**config.mk**
```make
export PLATFORM = ihp-sg13g2
export DESIGN_NAME = instr_encoder_flat
export DESIGN_NICKNAME = d
export VERILOG_FILES = /design/src/rtl/instr_encoder_if.sv /design/src/rtl/instr_encoder.sv /design/src/flat_wrapper.sv
export SDC_FILE = /design/constraint.sdc
export NUM_CORES = 1
export LEC_CHECK = 0
export BUFFER_PORTS_ARGS = -buffer_cell sg13g2_buf_2
export CAP_MARGIN = 20
export CORE_MARGIN = 20
export CORE_UTILIZATION = 53
export DETAILED_ROUTE_END_ITERATION = 12
export PLACE_DENSITY = 0.87
export SYNTH_ARGS = -nofsm -noshare
export SYNTH_HDL_FRONTEND = slang
export SYNTH_SLANG_ARGS = --single-unit
export TNS_END_PERCENT = 1
```
**constraint.sdc**
```tcl
create_clock -name clk -period 2.66 [get_ports clk]
set_input_delay 0.532 -clock clk [delete_from_list [all_inputs] [get_ports clk]]
set_output_delay 0.532 -clock clk [all_outputs]
set_load 0.02 [all_outputs]
```
**src/rtl/instr_encoder_if.sv**
```systemverilog
`default_nettype none
// ============================================================================
// Module   : instr_encoder_if
// Brief    : Field-bundle handshake plus instruction-memory write port
//            between a field source / memory and the instruction encoder.
// Revision : 1.0 - initial release
// ============================================================================
interface instr_encoder_if #(
  parameter int ADDR_W = 4
);
  logic              in_valid;
  logic              in_ready;
  logic [5:0]        in_op;
  logic [5:0]        in_func;
  logic [4:0]        in_rs;
  logic [4:0]        in_rt;
  logic [4:0]        in_rd;
  logic [31:0]       in_valC;
  logic              in_clear;
  logic              wr_en;
  logic [ADDR_W-1:0] wr_addr;
  logic [31:0]       wr_data;
  logic              wr_ack;
  logic [ADDR_W:0]   count;
  logic              full;
  logic              err;
  logic [5:0]        err_op;

  // Source/memory side: drives the field bundle, clear and write acknowledge.
  modport master (
    output in_valid, in_op, in_func, in_rs, in_rt, in_rd, in_valC, in_clear, wr_ack,
    input  in_ready, wr_en, wr_addr, wr_data, count, full, err, err_op
  );

  // Encoder side.
  modport slave (
    input  in_valid, in_op, in_func, in_rs, in_rt, in_rd, in_valC, in_clear, wr_ack,
    output in_ready, wr_en, wr_addr, wr_data, count, full, err, err_op
  );
endinterface
`default_nettype wire

```
**src/rtl/instr_encoder.sv**
```systemverilog
`default_nettype none
// ============================================================================
// Module   : instr_encoder
// Brief    : Packs decoded MIPS fields into 32-bit words and writes them to
//            consecutive instruction-memory addresses, holding each write
//            until the memory acknowledges it.
// Revision : 1.0 - initial release
// ============================================================================
module instr_encoder #(
  parameter int ADDR_W = 4
) (
  input  wire                    clk,
  input  wire                    rst,
  instr_encoder_if.slave         bus
);

  typedef enum logic [1:0] {
    IDLE  = 2'd0,
    WRITE = 2'd1,
    FULL  = 2'd2
  } state_t;

  localparam logic [ADDR_W:0] FULL_COUNT = {1'b1, {ADDR_W{1'b0}}};
  localparam logic [ADDR_W:0] ONE_COUNT  = {{ADDR_W{1'b0}}, 1'b1};

  state_t            state_q, state_d;
  logic              wr_en_q, wr_en_d;
  logic [ADDR_W-1:0] wr_addr_q, wr_addr_d;
  logic [31:0]       wr_data_q, wr_data_d;
  logic [ADDR_W:0]   count_q, count_d;
  logic              full_q, full_d;
  logic              err_q, err_d;
  logic [5:0]        err_op_q, err_op_d;

  logic              w_is_r, w_is_i, w_is_j;
  logic              w_legal;
  logic [31:0]       w_word;
  logic              w_accept;
  logic [ADDR_W:0]   w_count_inc;

  // Classify the opcode, check the immediate fits, and build the word.
  always_comb begin
    w_is_r = (bus.in_op == 6'b000000);
    w_is_j = (bus.in_op == 6'b000010);
    w_is_i = 1'b0;
    case (bus.in_op)
      6'b100011, 6'b101011, 6'b001000, 6'b001010,
      6'b001100, 6'b001101, 6'b001110: w_is_i = 1'b1;
      default:                         w_is_i = 1'b0;
    endcase
    w_word = {bus.in_op, bus.in_rs, bus.in_rt, bus.in_valC[15:0]};
    if (w_is_r) begin
      w_word = {bus.in_op, bus.in_rs, bus.in_rt, bus.in_rd, 5'b00000, bus.in_func};
    end else if (w_is_j) begin
      w_word = {bus.in_op, bus.in_valC[25:0]};
    end
    w_legal = w_is_r
            | (w_is_i & (bus.in_valC[31:16] == {16{bus.in_valC[15]}}))
            | (w_is_j & (bus.in_valC[31:26] == 6'b000000));
  end

  // Only IDLE takes bundles, and never while a clear is being applied.
  assign bus.in_ready = (state_q == IDLE) & ~bus.in_clear;
  assign w_accept     = bus.in_valid & bus.in_ready;
  assign w_count_inc  = count_q + ONE_COUNT;

  // Next-state and registered-output logic; clear overrides everything.
  always_comb begin
    state_d   = state_q;
    wr_en_d   = wr_en_q;
    wr_addr_d = wr_addr_q;
    wr_data_d = wr_data_q;
    count_d   = count_q;
    full_d    = full_q;
    err_d     = err_q;
    err_op_d  = err_op_q;
    if (bus.in_clear) begin
      // Abandons any pending write even if it is acked this cycle.
      state_d   = IDLE;
      wr_en_d   = 1'b0;
      wr_addr_d = '0;
      count_d   = '0;
      full_d    = 1'b0;
      err_d     = 1'b0;
      err_op_d  = 6'd0;
    end else begin
      case (state_q)
        IDLE: begin
          if (w_accept) begin
            if (w_legal) begin
              wr_data_d = w_word;
              wr_en_d   = 1'b1;
              state_d   = WRITE;
            end else begin
              err_d = 1'b1;
              if (!err_q) err_op_d = bus.in_op;
            end
          end
        end
        WRITE: begin
          if (bus.wr_ack) begin
            wr_en_d   = 1'b0;
            count_d   = w_count_inc;
            // Wraps to 0 when the memory fills; no write is issued there.
            wr_addr_d = w_count_inc[ADDR_W-1:0];
            if (w_count_inc == FULL_COUNT) begin
              state_d = FULL;
              full_d  = 1'b1;
            end else begin
              state_d = IDLE;
            end
          end
        end
        FULL: begin
          state_d = FULL;
        end
        default: begin
          state_d = IDLE;
          wr_en_d = 1'b0;
        end
      endcase
    end
  end

  // State and output registers with asynchronous reset.
  always_ff @(posedge clk or posedge rst) begin
    if (rst) begin
      state_q   <= IDLE;
      wr_en_q   <= 1'b0;
      wr_addr_q <= '0;
      wr_data_q <= 32'd0;
      count_q   <= '0;
      full_q    <= 1'b0;
      err_q     <= 1'b0;
      err_op_q  <= 6'd0;
    end else begin
      state_q   <= state_d;
      wr_en_q   <= wr_en_d;
      wr_addr_q <= wr_addr_d;
      wr_data_q <= wr_data_d;
      count_q   <= count_d;
      full_q    <= full_d;
      err_q     <= err_d;
      err_op_q  <= err_op_d;
    end
  end

  assign bus.wr_en   = wr_en_q;
  assign bus.wr_addr = wr_addr_q;
  assign bus.wr_data = wr_data_q;
  assign bus.count   = count_q;
  assign bus.full    = full_q;
  assign bus.err     = err_q;
  assign bus.err_op  = err_op_q;

endmodule
`default_nettype wire

```
**src/flat_wrapper.sv**
```systemverilog
// flat-port wrapper written by rule: the top's interface ports become plain ports
module instr_encoder_flat 
#(
  parameter int ADDR_W = 4
)
  (clk, rst, bus_in_valid, bus_in_op, bus_in_func, bus_in_rs, bus_in_rt, bus_in_rd, bus_in_valC, bus_in_clear, bus_wr_ack, bus_in_ready, bus_wr_en, bus_wr_addr, bus_wr_data, bus_count, bus_full, bus_err, bus_err_op);
  instr_encoder_if #(.ADDR_W(ADDR_W)) bus_i ();
  input  wire clk;
  input  wire rst;
  input wire logic [$bits(bus_i.in_valid)-1:0] bus_in_valid;
  input wire logic [$bits(bus_i.in_op)-1:0] bus_in_op;
  input wire logic [$bits(bus_i.in_func)-1:0] bus_in_func;
  input wire logic [$bits(bus_i.in_rs)-1:0] bus_in_rs;
  input wire logic [$bits(bus_i.in_rt)-1:0] bus_in_rt;
  input wire logic [$bits(bus_i.in_rd)-1:0] bus_in_rd;
  input wire logic [$bits(bus_i.in_valC)-1:0] bus_in_valC;
  input wire logic [$bits(bus_i.in_clear)-1:0] bus_in_clear;
  input wire logic [$bits(bus_i.wr_ack)-1:0] bus_wr_ack;
  output wire logic [$bits(bus_i.in_ready)-1:0] bus_in_ready;
  output wire logic [$bits(bus_i.wr_en)-1:0] bus_wr_en;
  output wire logic [$bits(bus_i.wr_addr)-1:0] bus_wr_addr;
  output wire logic [$bits(bus_i.wr_data)-1:0] bus_wr_data;
  output wire logic [$bits(bus_i.count)-1:0] bus_count;
  output wire logic [$bits(bus_i.full)-1:0] bus_full;
  output wire logic [$bits(bus_i.err)-1:0] bus_err;
  output wire logic [$bits(bus_i.err_op)-1:0] bus_err_op;
  assign bus_i.in_valid = bus_in_valid;
  assign bus_i.in_op = bus_in_op;
  assign bus_i.in_func = bus_in_func;
  assign bus_i.in_rs = bus_in_rs;
  assign bus_i.in_rt = bus_in_rt;
  assign bus_i.in_rd = bus_in_rd;
  assign bus_i.in_valC = bus_in_valC;
  assign bus_i.in_clear = bus_in_clear;
  assign bus_i.wr_ack = bus_wr_ack;
  assign bus_in_ready = bus_i.in_ready;
  assign bus_wr_en = bus_i.wr_en;
  assign bus_wr_addr = bus_i.wr_addr;
  assign bus_wr_data = bus_i.wr_data;
  assign bus_count = bus_i.count;
  assign bus_full = bus_i.full;
  assign bus_err = bus_i.err;
  assign bus_err_op = bus_i.err_op;
  instr_encoder #(.ADDR_W(ADDR_W)) u_core (.clk(clk), .rst(rst), .bus(bus_i));
endmodule
```
==> summary.txt, run 1 <==
Worst setup path
  • Crit. End Element: register
  • R2R Path Start: u_core.state_q[0]
  • Worst EP required: ~2.8 ns
  • R2r endpoint: u_core.bus.wr_data[26]
  • Crit Path Max Fanout: 8
  • Setup crit end: u_core.bus.wr_data[26]
  • R2R setup slack: between 1 and 1.5 ns
  • Worst EP arrival: 1.98 ns
  • R2r worst-path depth: 8
  • CP Launch Point: bus_in_valC[31]
  • Setup CP Type: primary input to register
  • CP startpoint kind: primary input

Synthesis
  • Top_reg_cell synth: dfrbpq_1
  • Syn nets: 268
  • Library cells used by synthesis: 29
  • Sequential share of the synthesized area: 0.525
  • Cells after Synth: 204
  • Syn Std Cell Area: 4480 um^2
  • Number of synthesis warnings: 1
  • Syn Area/Cell: 21.9 um^2
  • Synth Register Bits: between 40 and 50

Route
  • Wl on Metal2: roughly 5200 um
  • Vias: 1868
  • DR WL Metal3: 4280 um
  • DR vias/cell: 5.61
  • DR pass1 iterations: 4
  • Wirelength per Cell: around 29 um
  • Antenna-violating nets left: 0
  • Metal4 wire len: between 90 and 100 um
  • Residual DRC: 0
  • Routed wire length: 9590 um
  • Drt initial violations: 56

Clocking
  • Post-CTS sizing: 0
  • CTS H-tree lvls: 3
  • Clock sinks: 48
  • TritonCTS Buffers: 9
  • CTS tree: done
  • Later-pin clock latency in the skew report: 0.23 ns
  • CTS Hold Bufs: 0
  • Clock tree root buffer cell: buf_4
  • Post-CTS setup buffer count: 0
  • CTS clk-pin slew, worst paths: approximately 0.04 ns
  • Maximum root-to-sink buffer count: 2

STA
  • Max-fanout violation count: 0
  • Slew Viols, Final: 0
  • Slew @ Worst Pin: 0.257 ns
  • RSZ-0062 raised after global routing: no
  • Min cycle time layout: 1.87 ns
  • Final setup TNS: 0 ns
  • Max-slew headroom: 0.898
  • Final setup viols: 0
  • Final worst-path cycle share: 0.704
  • Worst Clk Skew: 0.00357 ns
  • Final hold viol count: 0
  • Fmax: 0.534 GHz

Die
  • IO Count: 115
  • Starting Density: 0.562
  • Die Height: roughly 130 um
  • Die ar.: 17400 um^2
  • Row count: 23
  • Well tap count: 0
  • Core Area: 7970 um^2
  • Width of the die: 132 um

GRT
  • Largest net degree at the start of global routing: 9
  • Antenna violations before repair: 0
  • GR Util All Layers: 0.0765
  • GRT overflow: 0
  • First-pass GRT wire length: 14300 um
  • Vias in the first global route: 2044

Hold path
  • Hold path cells: 2
  • Hold Crit Class: register to register

Power
  • Seq pwr share: 0.700
  • Sw Pwr: 0.250 mW
  • Clock power share: 0.179
  • Sw Ratio: 0.167
  • Pwr/cell area: 271 nW/um^2
  • Peak supply drop: 2.61 mV
  • Comb power frac: 0.121
  • Pint: 1.25 mW
  • Lkg Pwr: 185 nW

Final layout
  • Final nets: ~400
  • Diodes inserted: 0
  • Area delta synth->final: 23.6%
  • Share of post-route cells with drive strength above 1: 0.396
  • Final Non-Filler Cells: 333
  • Final Core Density: 0.694

Placement
  • Dpl hpwl: 8200 um
  • Port Buffers: between 100 and 150
  • Inst Count DP: 324
  • Placer congestion estimate: roughly 0.6

Job
  • Max-cap violations: 0

Outcome
  • Status: finished, final reports clean
## critical path, stage by stage
cell and delay (ns):
buf_2 0.06, nor4_2 0.18, nand3_1 0.12, a22oi_1 0.23, a21o_1 0.21, buf_1 0.20
buf_1 0.23, mux2_1 0.20
## final cells by class
class | instances | area [um^2]
clock buffer | 9 | 131
fill | 385 | 2440
inverter | 11 | 59.9
multi-input combinational | 133 | 1830
sequential | 48 | 2350
timing repair buffer | 132 | 1160
## flip-flops by register name, indices dropped and copies added (netlist names)
register,cells
u_core.bus.count,5
u_core.bus.err,1
u_core.bus.err_op,6
u_core.bus.full,1
u_core.bus.wr_data,32
u_core.bus.wr_en,1
u_core.state_q,2
## worst min path at each step
| stage | startpoint | end | slack [ns] |
|---|---|---|---|
| 2_1_floorplan | u_core.state_q[1] | u_core.state_q[1] | 0.30 |
| 5_1_grt | u_core.bus.wr_data[30] | u_core.bus.wr_data[30] | 0.29 |
| 4_1_cts | u_core.bus.wr_data[30] | u_core.bus.wr_data[30] | 0.28 |
| 6_report | u_core.bus.wr_data[30] | u_core.bus.wr_data[30] | 0.28 |
| 3_3_place_gp | u_core.bus.wr_data[30] | u_core.bus.wr_data[30] | 0.27 |
| 3_5_place_dp | u_core.bus.wr_data[30] | u_core.bus.wr_data[30] | 0.26 |
## layer usage
metal / GRT usage / vias up / share of wire
Metal3: 0.121 / 14 / 0.45
Metal5: 0 / - / 0
Metal4: 0 / 0 / 0.0095
Metal2: 0.193 / 841 / 0.54
Metal1: - / 1013 / -
## power groups by stage
stage | Clock, mW | Combinational (mW) | Sequential [mW]
finish | 0.269 | 0.181 | 1.05
global route | 0.301 | 0.196 | 1.05
CTS | 0.276 | 0.184 | 1.05
detailed placement | 0 | 0.184 | 1.06
global placement | 0 | 0.179 | 1.06
floorplan | 0 | 0.0636 | 1.09
## through the flow
stage	total power [mW]	hold WS (ns)	cell area [um^2]	setup WS, ns
finish	1.50	0.277	5530	0.787
global route	1.55	0.292	5530	0.686
CTS	1.51	0.280	5530	0.821
detailed placement	1.25	0.264	5400	0.576
global placement	1.24	0.268	5400	0.676
floorplan	1.15	0.302	4480	1.04
## cells by family after synthesis
family / Yosys count / share of synthesized area
xor+xnor: 4 / 0.0130
mux: 56 / 0.229
simple gates: 54 / 0.122
flops: 48 / 0.525
compound gates: 19 / 0.0442
buf+inv: 23 / 0.0669
## cell usage in the layout, fill, tap and decap left out, drive strengths merged, types with 5 or more instances in the layout
master,n
buf,141
o21ai,5
nor2,10
nor2b,12
a21oi,8
inv,11
dfrbpq,48
mux2,56
nand3,5
a21o,5
## synthesized netlist by cell type, drive strengths merged, types with 3 or more instances
cell     n  area [um^2]
and4     3         43.5
and3     3         38.1
nor4     4         65.3
nor2    10         76.2
a21oi    8         78.0
o21ai    5         45.4
mux2    56         1030
dfrbpq  48         2350
inv     11         59.9
nor3     3         27.2
nand3    5         45.4
nand4    4         43.5
nand2    3         21.8
a21o     5         63.5
buf     12          240
nor2b   12          109
nand2b   4         36.3
No activity file was read; power rests on OpenSTA's default activity.
==> run 2: changes to the inputs <==
--- a/config.mk
+++ b/config.mk
@@ -8,9 +8,9 @@
 export BUFFER_PORTS_ARGS = -buffer_cell sg13g2_buf_2
 export CAP_MARGIN = 20
 export CORE_MARGIN = 20
-export CORE_UTILIZATION = 53
+export CORE_UTILIZATION = 49
 export DETAILED_ROUTE_END_ITERATION = 12
-export PLACE_DENSITY = 0.87
+export PLACE_DENSITY = 0.81
 export SYNTH_ARGS = -nofsm -noshare
 export SYNTH_HDL_FRONTEND = slang
 export SYNTH_SLANG_ARGS = --single-unit
==> constraint.sdc (replaced) <==
create_clock -name clk -period 1.92 [get_ports clk]
set_input_delay 0.384 -clock clk [delete_from_list [all_inputs] [get_ports clk]]
set_output_delay 0.384 -clock clk [all_outputs]
set_load 0.02 [all_outputs]
==> summary.txt, run 2 (synthesis gave the netlist of run 1 again) <==
Die
  • Core Area: 8620 um^2
  • Row count: 24
  • Die Height: 136 um
  • Starting Density: 0.519
  • Well tap count: 0
  • IO Count: 115
  • Width of the die: 136 um
  • Die ar.: 18400 um^2

STA
  • Slew @ Worst Pin: 0.274 ns
  • Final setup viols: 0
  • Final hold viol count: 0
  • Slew Viols, Final: 0
  • RSZ-0062 raised after global routing: no
  • Final worst-path cycle share: 0.765
  • Min cycle time layout: 1.47 ns
  • Max-slew headroom: 0.891
  • Final setup TNS: 0 ns
  • Final hold slack: about 0.28 ns
  • Max-fanout violation count: 0
  • Worst Clk Skew: 0.00495 ns
  • Fmax: roughly 0.68 GHz
  • Setup ws final: 0.450 ns

Clocking
  • Clock tree root buffer cell: buf_4
  • Clock sinks: 48
  • CTS H-tree lvls: 3
  • Later-pin clock latency in the skew report: 0.23 ns
  • CTS Hold Bufs: 0
  • Post-CTS setup buffer count: 0
  • TritonCTS Buffers: 9
  • Maximum root-to-sink buffer count: 2
  • CTS clk-pin slew, worst paths: approximately 0.04 ns
  • CTS tree: done
  • Post-CTS sizing: 0

Route
  • DR WL Metal3: 4810 um
  • Wirelength per Cell: 28.7 um
  • DR vias/cell: between 5 and 6
  • Uppermost layer routed: Metal4
  • Vias: approximately 1900
  • DR pass1 iterations: 4
  • Antenna-violating nets left: 0
  • Wl on Metal2: roughly 4800 um
  • Drt initial violations: 99
  • Metal4 wire len: 89 um
  • Residual DRC: 0
  • Routed wire length: between 9000 and 10000 um

Worst setup path
  • Crit. End Element: register
  • CP max stage cell: mux2_2
  • Worst path most repeated cell: buf_2
  • CP startpoint kind: primary input
  • Crit Path Max Fanout: 8
  • Setup CP Type: primary input to register
  • CP Buf/Inv Count: 3
  • Crit-path cells: buf_2 -> nor4_2 -> nand2_1 -> nor4_1 -> a21o_1 -> buf_2 -> buf_2 -> mux2_2
  • Worst EP arrival: 1.58 ns
  • CP top delay family: simple AND/OR/NAND/NOR gates
  • Worst EP required: approximately 2 ns
  • Max stage delay on crit path: 0.20 ns

Final layout
  • Layout filler cell count: 417
  • Final nets: 403
  • Area delta synth->final: 24.5%
  • Diodes inserted: 0
  • Max reg flops: 32
  • Share of post-route cells with drive strength above 1: 0.409
  • Final Non-Filler Cells: 337
  • Most common cell after layout, fill and taps aside: buf_2
  • Leading cell types in the layout, fill and taps excluded: 120 x buf_2, 51 x mux2_1, 48 x dfrbpq_1, 16 x buf_1, 12 x nor2b_1

GRT
  • First-pass GRT wire length: 14500 um
  • GR Util All Layers: 0.0743
  • Largest net degree at the start of global routing: 9
  • Vias in the first global route: 2152
  • Antenna violations before repair: 0
  • GRT overflow: 0

Power
  • Peak supply drop: approximately 3.4 mV
  • Pwr Total: 2.08 mW
  • Pwr/cell area: 374 nW/um^2
  • Lkg Pwr: 227 nW

Placement
  • Inst Count DP: 328
  • Pre-CTS WS: between 0.2 and 0.25 ns
  • Port Buffers: 114
  • Dpl hpwl: ~8100 um
  • Placer congestion estimate: approximately 0.60

Outcome
  • Status: finished, final reports clean

Job
  • Max-cap violations: 0

Hold path
  • Hold Crit Class: register to register
-- run 2: cell count changes in the layout (fill, tap and decap cells not counted) --
| cell | before | now |
|---|---|---|
| buf_1 | 18 | 16 |
| buf_2 | 114 | 120 |
-- run 2: path summary, 6_finish.rpt --
| check | startpoint | cells past startpoint | slack, ns | endpoint |
|---|---|---|---|---|
| worst max-delay path | bus_in_op[5] | 8 | 0.45 | u_core.bus.wr_data[12] |
| worst min-delay path | u_core.bus.wr_data[30] | 2 | 0.28 | u_core.bus.wr_data[30] |
| worst max register to register | u_core.state_q[0] | 8 | 0.49 | u_core.bus.wr_data[12] |
| worst min register to register | u_core.bus.wr_data[30] | 2 | 0.28 | u_core.bus.wr_data[30] |
| max in group asynchronous | rst | 4 | 1.01 | u_core.bus.wr_data[12] |
| min in group asynchronous | rst | 2 | 0.41 | u_core.bus.wr_data[30] |
-- run 2: area by class of cell --
| type | instances | area (um^2) | area share |
|---|---|---|---|
| Timing Repair Buffer | 136 | 1200 | 0.216 |
| Clock buffer | 9 | 131 | 0.0234 |
| Sequential cell | 48 | 2350 | 0.422 |
| Multi-Input combinational cell | 133 | 1830 | 0.328 |
| Inverter | 11 | 59.9 | 0.0107 |
-- run 2: stage by stage --
stage               instance area (um^2)  utilization
floorplan                           4480            -
global placement                    5440        0.631
detailed placement                  5440        0.631
CTS                                 5570        0.646
global route                        5570        0.646
finish                              5570        0.646
-- run 2: routing by layer --
| metal | global-route usage | vias up |
|---|---|---|
| Metal5 | 0 | - |
| Metal4 | 0 | 0 |
| Metal3 | 0.127 | 19 |
| Metal2 | 0.177 | 852 |
| Metal1 | - | 1022 |
-- run 2: report_power, final --
part	internal [mW]	total, mW	switching (mW)
Combinational	0.128	0.253	0.124
Clock	0.172	0.373	0.200
Sequential	1.43	1.46	0.0225
Total	1.73	2.08	0.347
-- run 2: worst min-delay path, cell delays in order (launching register included) --
cell and delay (ns):
dfrbpq_1 0.19, inv_1 0.03, nor2_1 0.03
==> run 3: changes to the inputs <==
--- a/config.mk
+++ b/config.mk
@@ -8,9 +8,9 @@
 export BUFFER_PORTS_ARGS = -buffer_cell sg13g2_buf_2
 export CAP_MARGIN = 20
 export CORE_MARGIN = 20
-export CORE_UTILIZATION = 49
+export CORE_UTILIZATION = 44
 export DETAILED_ROUTE_END_ITERATION = 12
-export PLACE_DENSITY = 0.81
+export PLACE_DENSITY = 0.77
 export SYNTH_ARGS = -nofsm -noshare
 export SYNTH_HDL_FRONTEND = slang
 export SYNTH_SLANG_ARGS = --single-unit
==> constraint.sdc (replaced) <==
create_clock -name clk -period 1.3 [get_ports clk]
set_input_delay 0.26 -clock clk [delete_from_list [all_inputs] [get_ports clk]]
set_output_delay 0.26 -clock clk [all_outputs]
set_load 0.02 [all_outputs]
==> summary.txt, run 3 (synthesis gave the netlist of run 1 again) <==
GRT
  • Global route hottest layer: Metal2
  • Metal3 Resource Use GR: 0.117
  • Largest net degree at the start of global routing: 9
  • Antenna violations before repair: 0
  • Vias in the first global route: 2162
  • Metal2 Usage GRT: 0.167
  • Metal4 usage: 0
  • First-pass GRT wire length: 14900 um
  • GRT overflow: 0
  • GR Util All Layers: 0.0696

Worst setup path
  • Crit Path Max Fanout: 7
  • CP startpoint kind: register
  • Worst EP required: 1.42 ns
  • Crit. End Element: register
  • Crit-path cells: or3_1 -> inv_2 -> nand3b_1 -> a21oi_1 -> a21o_2 -> buf_2 -> mux2_1
  • Max stage delay on crit path: 0.20 ns
  • Setup CP Type: register to register
  • CP max stage cell: dfrbpq_1
  • Worst EP arrival: between 1 and 1.5 ns

Clocking
  • TritonCTS Buffers: 9
  • CTS Hold Bufs: 0
  • Clock tree root buffer cell: buf_4
  • Clock sinks: 48
  • Maximum root-to-sink buffer count: 2
  • CTS clk-pin slew, worst paths: around 0.04 ns
  • Later-pin clock latency in the skew report: 0.23 ns
  • CTS H-tree lvls: 3
  • CTS tree: done

Route
  • Antenna-violating nets left: 0
  • Vias: 1915
  • DR WL Metal3: 4780 um
  • Routed wire length: between 9000 and 10000 um
  • DR pass1 iterations: 4
  • Wirelength per Cell: 27.2 um
  • Residual DRC: 0
  • DR vias/cell: around 5.2
  • Drt initial violations: 70
  • Wl on Metal2: between 5000 and 6000 um
  • Metal4 wire len: 96 um

Placement
  • Port Buffers: 114
  • Placer congestion estimate: 0.590
  • Pre-CTS WS: -0.132 ns
  • Dpl hpwl: 8540 um

STA
  • Slew Viols, Final: 0
  • Slew @ Worst Pin: 0.213 ns
  • RSZ-0062 raised after global routing: yes
  • Worst Clk Skew: 0.00405 ns
  • Max-fanout violation count: 0
  • Max-slew headroom: 0.915
  • Min cycle time layout: 1.23 ns
  • Final hold slack: 0.258 ns
  • Final hold viol count: 0
  • Final setup viols: 0
  • Fmax: 0.814 GHz
  • Setup ws final: between 0.07 and 0.08 ns
  • Final worst-path cycle share: 0.946

Final layout
  • Final Core Density: 0.614
  • Layout filler cell count: 498
  • Most common cell after layout, fill and taps aside: buf_2
  • Final nets: 431
  • Leading cell types in the layout, fill and taps excluded: 122 x buf_2, 51 x mux2_1, 48 x dfrbpq_1, 38 x buf_1
  • Max reg flops: 32
  • Area delta synth->final: 30.1%
  • Diodes inserted: 0
  • Share of post-route cells with drive strength above 1: 0.403

Die
  • Die ar.: 19800 um^2
  • IO Count: 115
  • Core Area: 9480 um^2
  • Width of the die: 141 um
  • Starting Density: 0.472
  • Well tap count: 0
  • Row count: 25
  • Die Height: ~140 um

Job
  • Max-cap violations: 0

Power
  • Pwr/cell area: 532 nW/um^2
  • Lkg Pwr: 264 nW
  • Peak supply drop: 6.96 mV

Outcome
  • Status: finished, final reports clean

Hold path
  • Hold Crit Class: primary input to register
-- run 3: cell types whose count changed in the layout (fill, tap and decap cells not counted), sizes merged --
cell,delta
buf,+28
-- run 3: stage by stage --
step	setup TNS [ns]	area [um^2]	total power, mW	cells
2_1_floorplan	-0.0378	4480	2.36	204
3_5_place_dp	-3.57	5680	2.57	356
5_1_grt	-0.129	5820	3.20	365
3_3_place_gp	-2.69	5680	2.56	356
4_1_cts	0	5820	3.12	365
6_report	0	5820	3.10	365
-- run 3: layout make-up --
type / count / area [um^2] / area share
flip-flops and latches: 48 / 2350 / 0.404
inverters: 11 / 63.5 / 0.0109
repair buffers: 164 / 1450 / 0.249
clock buffers: 9 / 131 / 0.0224
multi-input cells: 133 / 1830 / 0.314
-- run 3: per-layer routing --
layer   vias up  part of all wire
Metal1     1082                 -
Metal2      813              0.51
Metal3       20              0.48
Metal4        0            0.0097
Metal5        -                 0
-- run 3: critical path, delay by kind of cell (launching register included) --
| family | cells | cell delay (ns) |
|---|---|---|
| flip-flops | 1 | 0.20 |
| buffers and inverters | 2 | 0.19 |
| AND/OR/NAND/NOR | 2 | 0.28 |
| AO/OA/AOI/OAI | 2 | 0.26 |
| multiplexers | 1 | 0.18 |
-- run 3: power breakdown --
| part | total [mW] | internal (mW) | switching, mW |
|---|---|---|---|
| sequential | 2.15 | 2.12 | 0.0326 |
| clock | 0.558 | 0.254 | 0.303 |
| combinational | 0.388 | 0.202 | 0.186 |
-- run 3: worst paths after layout --
path / startpoint / end / slack (ns) / depth (start not counted)
worst max-delay path: u_core.state_q[0] / u_core.bus.wr_data[19] / 0.07 / 7
max in group asynchronous: rst / u_core.bus.wr_data[2] / 0.65 / 4
worst min-delay path: bus_in_op[1] / u_core.bus.err_op[1] / 0.26 / 2
worst max register to register: u_core.state_q[0] / u_core.bus.wr_data[19] / 0.07 / 7
min in group asynchronous: rst / u_core.bus.wr_data[17] / 0.29 / 2
worst min register to register: u_core.bus.wr_data[30] / u_core.bus.wr_data[30] / 0.27 / 2
-- run 3: repair_timing --
action | CTS | global route
setup endpoints to repair | 0 | 32
setup buffers | 0 | 0
resized for setup | 0 | 2
